### config.mk
export PLATFORM = ihp-sg13g2
export DESIGN_NAME = fifo_reader
export DESIGN_NICKNAME = d
export VERILOG_FILES = /design/src/rtl/fifo_reader.sv
export SDC_FILE = /design/constraint.sdc
export NUM_CORES = 1
export LEC_CHECK = 0
export BUFFER_PORTS_ARGS = -buffer_cell sg13g2_buf_2
export CORE_AREA = 25 25 88 91
export DETAILED_ROUTE_END_ITERATION = 7
export DIE_AREA = 0 0 113 116
export PLACE_DENSITY = 0.66
export SLEW_MARGIN = 40
export SYNTH_ARGS = -nofsm -noshare
export SYNTH_HDL_FRONTEND = slang
export SYNTH_SLANG_ARGS = --single-unit
### constraint.sdc
create_clock -name clk -period 1 [get_ports clk]
set_input_delay 0.05 -clock clk [delete_from_list [all_inputs] [get_ports clk]]
set_output_delay 0.05 -clock clk [all_outputs]
set_load 0.01 [all_outputs]
### src/rtl/fifo_reader.sv
// fifo_reader: pops an upstream fifo_buffer and re-presents its words, in
// order, on a valid/ready stream. A 2-entry skid buffer (head, tail) absorbs
// the one-cycle read latency of the FIFO, so a held out_ready=1 sustains one
// word per cycle. out_count tracks delivered words and wraps naturally.
module fifo_reader #(
    parameter int DATA_WIDTH = 4,
    parameter int CNT_WIDTH  = 8
) (
    input  logic                  clk,
    input  logic                  reset,
    input  logic                  en,
    input  logic                  fifo_empty,
    input  logic [DATA_WIDTH-1:0] fifo_rd_data,
    output logic                  fifo_rd_en,
    output logic                  out_valid,
    input  logic                  out_ready,
    output logic [DATA_WIDTH-1:0] out_data,
    output logic [CNT_WIDTH-1:0]  out_count
);

    logic [1:0]            occ;
    logic                  inflight;
    logic [DATA_WIDTH-1:0] head;
    logic [DATA_WIDTH-1:0] tail;

    logic                  pop_out;
    logic [1:0]            occ_after;
    logic [1:0]            occ_next;
    logic [2:0]            pending;

    assign pop_out  = out_valid & out_ready;
    assign out_data = head;

    // Occupancy bookkeeping and pop decision: a new pop is only issued when the
    // word it fetches is guaranteed a free slot once it lands.
    always_comb begin
        occ_after  = occ - {1'b0, pop_out};
        occ_next   = occ_after + {1'b0, inflight};
        pending    = {1'b0, occ} + {2'b00, inflight} - {2'b00, pop_out};
        fifo_rd_en = reset & en & ~fifo_empty & (pending < 3'd2);
    end

    // Skid buffer: shift tail into head on delivery, land the in-flight word in
    // the first free slot, and count deliveries.
    always_ff @(posedge clk or negedge reset) begin
        if (!reset) begin
            occ       <= 2'd0;
            inflight  <= 1'b0;
            head      <= '0;
            tail      <= '0;
            out_valid <= 1'b0;
            out_count <= '0;
        end else begin
            inflight  <= fifo_rd_en;
            occ       <= occ_next;
            out_valid <= (occ_next != 2'd0);
            if (pop_out) begin
                head      <= tail;
                out_count <= out_count + {{(CNT_WIDTH-1){1'b0}}, 1'b1};
            end
            if (inflight) begin
                if (occ_after == 2'd0) begin
                    head <= fifo_rd_data;
                end else begin
                    tail <= fifo_rd_data;
                end
            end
        end
    end

    // A word landing into a full buffer with nothing leaving would be lost.
    a_no_overflow : assert property (@(posedge clk) disable iff (!reset)
        !(inflight && (occ == 2'd2) && !pop_out));

    // Occupancy is bounded by the two storage entries.
    a_occ_bound : assert property (@(posedge clk) disable iff (!reset)
        occ <= 2'd2);

    // Never pop an empty FIFO.
    a_no_empty_pop : assert property (@(posedge clk) disable iff (!reset)
        !(fifo_rd_en && fifo_empty));

endmodule

==> results of run 1 <==
-- cells in the final DEF (no fill, tap or decap) --
| cell | instances |
|---|---|
| nand2b_1 | 1 |
| a21o_2 | 1 |
| o21ai_1 | 3 |
| buf_1 | 7 |
| nand2_1 | 3 |
| a21oi_1 | 1 |
| inv_1 | 3 |
| and3_1 | 1 |
| and2_1 | 1 |
| nor2_1 | 3 |
| xor2_1 | 3 |
| nor4_2 | 1 |
| nand3_1 | 4 |
| nand2_2 | 1 |
| buf_4 | 2 |
| buf_2 | 29 |
| dfrbpq_1 | 19 |
| a22oi_1 | 1 |
| dfrbpq_2 | 1 |
| nand4_1 | 2 |
| nor3_1 | 2 |
| mux2_1 | 12 |
| xnor2_1 | 9 |
-- state kept, by name (all words and copies together), names as in the netlist --
signal	cells
out_count	8
inflight	1
out_valid	1
occ	2
tail	4
out_data	4
-- critical path, cell delays in order (launching register included) --
cell,delay (ps)
dfrbpq_2,210
nand2_2,70
buf_2,100
o21ai_1,90
and3_1,150
buf_2,90
-- cells by family (layout without fill, tap and decap cells) --
| kind of cell | Yosys count | in the layout | synth area share |
|---|---|---|---|
| simple gates | 19 | 19 | 0.104 |
| flops | 20 | 20 | 0.593 |
| xor+xnor | 12 | 12 | 0.105 |
| compound gates | 6 | 6 | 0.0362 |
| mux | 12 | 12 | 0.132 |
| buf+inv | 5 | 41 | 0.0296 |
-- final cells by class --
type	count	area, um^2
multi-input cells	49	637
clock buffers	5	45.4
repair buffers	33	298
fillers	229	2030
inverters	3	16.3
flip-flops and latches	20	982
-- routing by layer --
| metal | vias up | track usage | share of wire |
|---|---|---|---|
| Metal1 | 343 | - | - |
| Metal2 | 262 | 0.0738 | 0.53 |
| Metal3 | 6 | 0.0515 | 0.46 |
| Metal4 | 0 | 0 | 0.0060 |
| Metal5 | - | 0 | 0 |
-- power breakdown --
group          internal (mW)  switching, mW  total [mW]
registers               1.56          0.177        1.74
logic                  0.438          0.308       0.746
clock network         0.0996          0.164       0.264
total                   2.10          0.649        2.75
-- path summary, 6_finish.rpt --
path	from	end	slack [ps]	cells past startpoint
setup / recovery	out_valid	fifo_rd_en	60	5
hold / removal	fifo_rd_data[2]	tail[2]	50	2
setup reg to reg	out_count[0]	out_count[7]	80	5
hold reg to reg	out_count[7]	out_count[7]	300	1
max in group asynchronous	reset	out_count[4]	600	2
min in group asynchronous	reset	tail[1]	100	1
-- timing repair --
item	4_1_cts	5_1_grt
hold buffers	0	0
setup endpoints to repair	1	2
setup buffers	0	4
resized for setup	2	5
pin swaps	0	1
==> metrics.md, run 1 <==
| Metric | Value |
|---|---|
| Final std cells w/o fill | `110` |
| Dpl cell area | `1880 um^2` |
| Post-synth design cell area | `around 1700 um^2` |
| Max Fclk | `around 1100 MHz` |
| Max-fanout violation count | `0` |
| Clock Tree Root | `buf_2` |
| Synthesized net count | `83` |
| Vias in the first global route | `roughly 630` |
| CTS clk-pin slew, worst paths | `about 60 ps` |
| Rel. slew slack | `0.910` |
| DRT Metal2 WL | `between 1000 and 1500 um` |
| Dpl cells | `101` |
| Port Buffers | `22` |
| Share of layout cells above drive strength 1 | `0.318` |
| Final nets | `between 100 and 150` |
| CTS Sinks | `20` |
| Die Ht | `~120 um` |
| Worst Setup Start Kind | `flip-flop` |
| Most numerous cell in the Yosys netlist | `dfrbpq_1` |
| Detail Placement HPWL | `approximately 2200 um` |
| Peak VDD IR | `a little under 7 mV` |
| Io pins | `23` |
| Antenna viol nets, final | `0` |
| GPL Wtd Cong | `0.498` |
| Final Hold Fails | `0` |
| Setup ws final | `roughly 58 ps` |
| Final period util | `0.942` |
| Critical Path End Type | `primary output` |
| Clock buffer depth | `2` |
| Clock latency on the worst-skew pair | `approximately 190 ps` |
| Final setup skew | `5.83 ps` |
| Setup repair after global routing missed its margin | `true` |
| Critical path fanouts, max | `4` |
| Setup tns final | `0 ps` |
| Cells after Synth | `74` |
| Final instance area | `1980 um^2` |
| Max-slew violation count | `0` |
| N_taps | `0` |
| Ys flop type | `dfrbpq_1` |
| Yosys cell types | `21` |
| CTS tree | `built` |
| Setup Viol. Count Final | `0` |
| Fin util | `0.493` |
| Overall power | `about 2.7 mW` |
| Antenna diodes | `0` |
| Leakage power | `about 140 nW` |
| Vias | `between 600 and 700` |
| Synth area leader | `dfrbpq_1` |
| Required time worst endpoint | `950 ps` |
| Die Width | `between 100 and 150 um` |
| Num rows | `17` |
| First-pass GRT wire length | `~4200 um` |
| Area contributors post-synth | `dfrbpq_1 (59%), mux2_1 (13%), xnor2_1 (7.9%), xor2_1 (2.6%), nand3_1 (2.2%)` |
| Worst Max-Slew Pin Slew | `227 ps` |
| Synth-to-Final Area Change | `19.6%` |
| GRT Util Overall | `0.0308` |
| Post-synthesis sequential area ratio | `0.593` |
| Critical path class | `flip-flop to primary output` |
| WP data arrival | `between 800 and 900 ps` |
| Mapped Avg Cell Area | `22.3 um^2` |
| Post-Route WL | `2820 um` |
| HP Class | `input pin to flip-flop` |
| Synth cell count leaders | `dfrbpq_1 (20), mux2_1 (12), xnor2_1 (9)` |
| Remaining global-route overflow | `0` |
| H-tree levels | `2` |
| Initial Util | `0.412` |
| Wire per inst | `between 20 and 30 um` |
| Setup Slack @ Placement | `roughly 76 ps` |
| Min cycle time layout | `approximately 940 ps` |
| PwrDens | `between 1000 and 1500 nW/um^2` |
| Die area | `13100 um^2` |
| Remaining DRCs | `0` |
| Via density | `about 5.6` |
| Iter 0 DRT Violations | `68` |
| #FFs+latches synth | `20` |
| Hold Slack | `between 50 and 60 ps` |
| DR pass1 iterations | `4` |
| Top cell type's share of synthesized area | `0.593` |
| Largest net degree at the start of global routing | `9` |
| WL Metal3 | `around 1300 um` |
| Core box area | `approximately 4000 um^2` |
| DR WL Metal4 | `17 um` |
| Initial antenna violation count | `0` |
| Warnings, synthesis | `1` |
| Max cap viols | `0` |
| Num CTS Buffers | `5` |
| Status | `complete, no violations` |
Power figures use the tool's default switching activity.
==> run 2, diff against run 1 <==
==> constraint.sdc (replaced) <==
create_clock -name clk -period 1 [get_ports clk]
set_input_delay 0.1 -clock clk [delete_from_list [all_inputs] [get_ports clk]]
set_output_delay 0.1 -clock clk [all_outputs]
set_load 0.01 [all_outputs]
==> metrics.md, run 2 (synthesis gave the netlist of run 1 again) <==
| Metric | Value |
|---|---|
| Metal3 usage | `0.0518 (+0.000280)` |
| Hold Path Stages | `2 (unchanged)` |
| H-tree levels | `2 (unchanged)` |
| Critical path fanouts, max | `6 (+2)` |
| Most common cell after layout, fill and taps aside | `buf_2` |
| Fillers | `239 (+4.4%)` |
| First-pass GRT wire length | `4440 um (+4.8%)` |
| Multi-input gate area | `648 um^2 (+1.7%)` |
| GRT Util Overall | `0.0323 (+0.00149)` |
| Wire per inst | `25.8 um (+0.94%)` |
| GPL Wtd Cong | `0.498 (about the same)` |
| Peak VDD IR | `9.59 mV (+40%)` |
| Setup Viol. Count Final | `1 (+1)` |
| Worst r2r dst | `out_count[7]` |
| DR pass1 iterations | `4 (unchanged)` |
| Worst Max-Slew Pin Slew | `227 ps (+0.0143 ps)` |
| Max Fclk | `963 MHz (-9.4%)` |
| Die area | `13100 um^2 (unchanged)` |
| GRT busiest layer | `Metal2` |
| Num CTS Buffers | `5 (unchanged)` |
| Max-fanout violation count | `0 (unchanged)` |
| Overall power | `2.79 mW (+1.4%)` |
| Detail Placement HPWL | `2150 um (-1.0%)` |
| Final nets | `124 (+2.5%)` |
| Setup repair after global routing missed its margin | `true` |
| Seq. cell area | `982 um^2 (unchanged)` |
| HP Class | `input pin to flip-flop` |
| Leakage power | `133 nW (-3.9%)` |
| Final period util | `1.04 (+0.0972)` |
| Antenna diodes | `0 (unchanged)` |
| Clock buffer depth | `2 (unchanged)` |
| Worst Setup Start Kind | `flip-flop` |
| Initial Util | `0.412 (unchanged)` |
| Core box area | `4010 um^2 (unchanged)` |
| Remaining DRCs | `0 (unchanged)` |
| WHS Endpoint | `tail[3]` |
| Clock Tree Root | `buf_2` |
| Antenna viol nets, final | `0 (unchanged)` |
| Final instance area | `2030 um^2 (+2.8%)` |
| Failing checks | `setup timing` |
| Reg2Reg Depth | `5 (unchanged)` |
| Synth-to-Final Area Change | `23.1%` |
| Top reg by flops | `out_count` |
| Port Buffers | `22 (unchanged)` |
| CTS clk-pin slew, worst paths | `60 ps (about the same)` |
| R2R setup slack | `60 ps (-20 ps)` |
| Setup ws final | `-39.0 ps (-97.2 ps)` |
| CTS tree | `built` |
| Final Hold Fails | `0 (unchanged)` |
| N_taps | `0 (unchanged)` |
| Status | `finished with violations` |
| Max reg flops | `8 (unchanged)` |
| Iter 0 DRT Violations | `41 (-40%)` |
| Remaining global-route overflow | `0 (unchanged)` |
| Clock latency on the worst-skew pair | `190 ps (about the same)` |
| Max-slew violation count | `0 (unchanged)` |
| Die Ht | `116 um (unchanged)` |
| Vias | `621 (+1.6%)` |
| WP data arrival | `940 ps (+50 ps)` |
| Critical path class | `flip-flop to primary output` |
| Largest net degree at the start of global routing | `9 (unchanged)` |
| Required time worst endpoint | `900 ps (-50 ps)` |
| Io pins | `23 (unchanged)` |
| Rel. slew slack | `0.910 (about the same)` |
| RR Startpoint | `out_valid` |
| Die Width | `113 um (unchanged)` |
| GR Util Metal2 | `0.0802 (+0.00633)` |
| Hold buffer count at CTS | `0 (unchanged)` |
| Initial antenna violation count | `0 (unchanged)` |
| Critical Path End Type | `primary output` |
| Metal4 Resource Use GR | `0 (unchanged)` |
| Final setup skew | `5.45 ps (-0.380 ps)` |
| HP Start | `fifo_rd_data[3]` |
| Share of layout cells above drive strength 1 | `0.327 (+0.00925)` |
| CTS Sinks | `20 (unchanged)` |
| Dpl cell area | `1870 um^2 (-0.29%)` |
| Vias in the first global route | `662 (+4.9%)` |
| PwrDens | `1370 nW/um^2 (-1.4%)` |
| Min cycle time layout | `1040 ps (+97.2 ps)` |
| Num rows | `17 (unchanged)` |
| Max cap viols | `0 (unchanged)` |
| Via density | `5.50 (-1.1%)` |
| Post-Route WL | `2920 um (+3.7%)` |
| Most frequent cells in the layout | `buf_2 (28), dfrbpq_1 (19), mux2_1 (12)` |
| Fin util | `0.507 (+0.0140)` |
-- run 2: changes by cell type in the layout (fill, tap and decap cells not counted) --
cell,previous run,this run
buf_1,7,10
buf_2,29,28
buf_4,2,1
buf_8,0,2
nor2_1,3,2
nor2_2,0,1
nor3_1,2,1
nor3_2,0,1
-- run 2: routing by layer --
metal / wire [um] / vias to the layer above
Metal4: 23 / 0
Metal3: 1280 / 9
Metal5: 0 / -
Metal2: 1620 / 261
Metal1: - / 351
-- run 2: stage by stage --
stage / hold slack, ps / instances / setup slack, ps / setup TNS [ps]
after global routing: 89.0 / 113 / -109 / -177
final: 108 / 113 / -39.0 / -39.0
after floorplan: 197 / 74 / 121 / 0
after CTS: 101 / 113 / -21.8 / -21.8
after global placement: 271 / 101 / 102 / 0
after detailed placement: 271 / 101 / 89.0 / 0
-- run 2: worst max-delay path by stage --
stage	from	endpoint	slack [ps]	cells after the start
floorplan	out_valid	out_data[0]	120	4
global placement	out_valid	fifo_rd_en	100	6
detailed placement	out_valid	fifo_rd_en	90	6
CTS	out_valid	fifo_rd_en	-20	6
global route	out_valid	fifo_rd_en	-110	6
finish	out_valid	fifo_rd_en	-40	6
-- run 2: critical path: stages (launching register included) --
cell and delay (ps):
dfrbpq_2 200, nand2_2 60, buf_8 90, buf_8 70, o21ai_1 80, and3_1 150, buf_2 90
-- run 2: cell type report --
cell class	instances	share of cell area
inverters	3	0.00803
flip-flops and latches	20	0.483
multi-input cells	49	0.318
repair buffers	36	0.169
clock buffers	5	0.0223
-- run 2: repair_timing --
action	in CTS	in global routing
endpoints found under the setup margin	1	10
pin swaps	1	2
setup buffers	7	0
gates resized for setup	4	8
-- run 2: power by group --
| group | total, mW | internal [mW] | switching, mW |
|---|---|---|---|
| Clock | 0.258 | 0.0994 | 0.159 |
| Combinational | 0.790 | 0.467 | 0.323 |
| Sequential | 1.74 | 1.56 | 0.177 |
==> run 3, diff against run 2 <==
--- a/config.mk
+++ b/config.mk
@@ -6,10 +6,11 @@
 export NUM_CORES = 1
 export LEC_CHECK = 0
 export BUFFER_PORTS_ARGS = -buffer_cell sg13g2_buf_2
-export CORE_AREA = 25 25 88 91
+export CORE_AREA = 18 18 81 84
 export DETAILED_ROUTE_END_ITERATION = 7
-export DIE_AREA = 0 0 113 116
+export DIE_AREA = 0 0 99 102
 export PLACE_DENSITY = 0.66
+export SETUP_SLACK_MARGIN = 0.5
 export SLEW_MARGIN = 40
 export SYNTH_ARGS = -nofsm -noshare
 export SYNTH_HDL_FRONTEND = slang
==> metrics.md, run 3 (synthesis gave the netlist of run 1 again) <==
| Metric | Value |
|---|---|
| Critical path class | `flip-flop to primary output` |
| Remaining DRCs | `0 (unchanged)` |
| Via density | `5.50 (about the same)` |
| WP data arrival | `920 ps (-20 ps)` |
| Required time worst endpoint | `900 ps (about the same)` |
| Worst r2r dst | `out_data[2]` |
| Final Hold Fails | `0 (unchanged)` |
| H-tree levels | `2 (unchanged)` |
| Crit path cell chain | `nand2_2, buf_8, and2_1, o21ai_1, and3_1, buf_2` |
| HP Class | `input pin to flip-flop` |
| Final period util | `1.02 (-0.0175)` |
| Iter 0 DRT Violations | `52 (+27%)` |
| GPL Wtd Cong | `0.484 (-3.0%)` |
| Die area | `10100 um^2 (-23%)` |
| R2R setup slack | `30 ps (-30 ps)` |
| Final nets | `132 (+6.5%)` |
| Hold buffer count at CTS | `0 (unchanged)` |
| First-pass GRT wire length | `4580 um (+3.2%)` |
| CTS Sinks | `20 (unchanged)` |
| Critical Path End Type | `primary output` |
| Critical path fanouts, max | `3 (-3)` |
| Setup Slack @ Placement | `97.3 ps (+8.26 ps)` |
| Critical path's slowest cell | `dfrbpq_2` |
| Initial antenna violation count | `0 (unchanged)` |
| Vias in the first global route | `705 (+6.5%)` |
| Min cycle time layout | `1020 ps (-17.5 ps)` |
| Fillers | `210 (-12%)` |
| Clk pwr share | `0.096 (+0.003)` |
| Comb pwr share | `0.338 (+0.054)` |
| Final setup skew | `8.58 ps (+3.13 ps)` |
| Synth-to-Final Area Change | `40.8%` |
| Critical Path Max Stage Delay | `200 ps (about the same)` |
| Max Fclk | `979 MHz (+1.7%)` |
| Max cap viols | `0 (unchanged)` |
| WHS Endpoint | `tail[2]` |
| Detail Placement HPWL | `2060 um (-4.2%)` |
| Antenna diodes | `0 (unchanged)` |
| Clock latency on the worst-skew pair | `190 ps (about the same)` |
| Die Width | `99 um (-12%)` |
| Post-Route WL | `2890 um (-0.99%)` |
| Seq. cell area | `1000 um^2 (+2.2%)` |
| CP delay by family, top | `simple AND/OR/NAND/NOR gates` |
| Initial Util | `0.412 (unchanged)` |
| Clock buffer depth | `2 (unchanged)` |
| Switching part of the total | `0.227 (-0.00906)` |
| Status | `finished with violations` |
| RR Startpoint | `out_valid` |
| Io pins | `23 (unchanged)` |
| Antenna viol nets, final | `0 (unchanged)` |
| PwrDens | `1390 nW/um^2 (+1.5%)` |
| Peak VDD IR | `6.71 mV (-30%)` |
| Max reg flops | `8 (unchanged)` |
| Multi-input gate area | `659 um^2 (+1.7%)` |
| Overall power | `3.24 mW (+16%)` |
| Die Ht | `102 um (-12%)` |
| Vias | `682 (+9.8%)` |
| Wire per inst | `23.3 um (-9.8%)` |
| Remaining global-route overflow | `0 (unchanged)` |
| Num CTS Buffers | `5 (unchanged)` |
| Failing checks | `setup timing` |
| Core box area | `4010 um^2 (unchanged)` |
| Max-slew violation count | `0 (unchanged)` |
| NetSw | `0.736 mW (+12%)` |
| Most common cell after layout, fill and taps aside | `buf_2` |
| CTS clk-pin slew, worst paths | `70 ps (about the same)` |
| Worst Max-Slew Pin Slew | `243 ps (+16.6 ps)` |
| Hold Path Stages | `2 (unchanged)` |
| Setup ws final | `-21.4 ps (+17.5 ps)` |
| Buf/Inv on CP | `2 (-1)` |
| Reg2Reg Depth | `6 (+1)` |
| Setup Viol. Count Final | `1 (unchanged)` |
| Max-fanout violation count | `0 (unchanged)` |
| HP Start | `fifo_rd_data[2]` |
| Worst Setup Start Kind | `flip-flop` |
| Setup repair after global routing missed its margin | `true` |
| Most frequent cells in the layout | `buf_2 (24), buf_1 (14), buf_8 (14)` |
| Num rows | `17 (unchanged)` |
| Largest net degree at the start of global routing | `9 (unchanged)` |
| Rel. slew slack | `0.903 (-0.00661)` |
| Number of cells on the critical path | `6 (unchanged)` |
| Leakage power | `125 nW (-5.4%)` |
| Reg power frac | `0.566 (-0.058)` |
| Port Buffers | `22 (unchanged)` |
| DR pass1 iterations | `4 (unchanged)` |
| Clock Tree Root | `buf_2` |
| Top reg by flops | `out_count` |
| Share of layout cells above drive strength 1 | `0.476 (+0.148)` |
| Pint | `2.50 mW (+18%)` |
| N_taps | `0 (unchanged)` |
| GRT Util Overall | `0.0423 (+0.0100)` |
| CTS tree | `built` |
run 3: changes by cell type in the layout (fill, tap and decap cells not counted):
cell,previous run,this run
buf_2,28,24
buf_8,2,14
buf_4,1,0
nand2_2,1,3
nand2_1,3,1
nor2_2,1,2
nor2_1,2,1
dfrbpq_1,19,7
dfrbpq_2,1,13
buf_1,10,14
run 3: worst max path at each step:
stage                     slack, ps            to      start
after global placement          120  out_count[7]  out_valid
after floorplan                 150   out_data[0]  out_valid
final                           -20    fifo_rd_en  out_valid
after CTS                       -30    fifo_rd_en  out_valid
after detailed placement        100    fifo_rd_en  out_valid
after global routing           -110    fifo_rd_en  out_valid
run 3: layout make-up:
class	count	share of cell area
Sequential cell	20	0.431
Multi-Input combinational cell	49	0.283
Timing Repair Buffer	44	0.250
Clock buffer	8	0.0288
Inverter	3	0.00701
run 3: per-layer routing:
metal / part of all wire / wire length [um] / global-route usage
Metal4: 0.00069 / 2 / 0
Metal3: 0.42 / 1230 / 0.0661
Metal5: 0 / 0 / 0
Metal2: 0.58 / 1660 / 0.107
run 3: timing repair:
item | CTS | global route
pin swaps | 6 | 3
setup endpoints to repair | 40 | 34
setup buffers | 9 | 5
gates resized for setup | 26 | 15
run 3: power by group through the flow:
stage	logic (mW)	registers, mW	clock network, mW
CTS	0.941	1.80	0.319
floorplan	0.446	1.77	0
global placement	0.689	1.77	0
finish	1.09	1.83	0.312
global route	1.17	1.87	0.358
detailed placement	0.696	1.78	0
run 3: metrics by stage:
step	area [um^2]	hold WS, ps	TNS (ps)	std cells	utilization
floorplan	1660	197	0	74	-
global placement	1890	271	0	102	0.471
detailed placement	1890	274	0	102	0.471
CTS	2190	101	-29.5	119	0.547
finish	2330	102	-21.4	124	0.581
global route	2330	86.5	-337	124	0.581
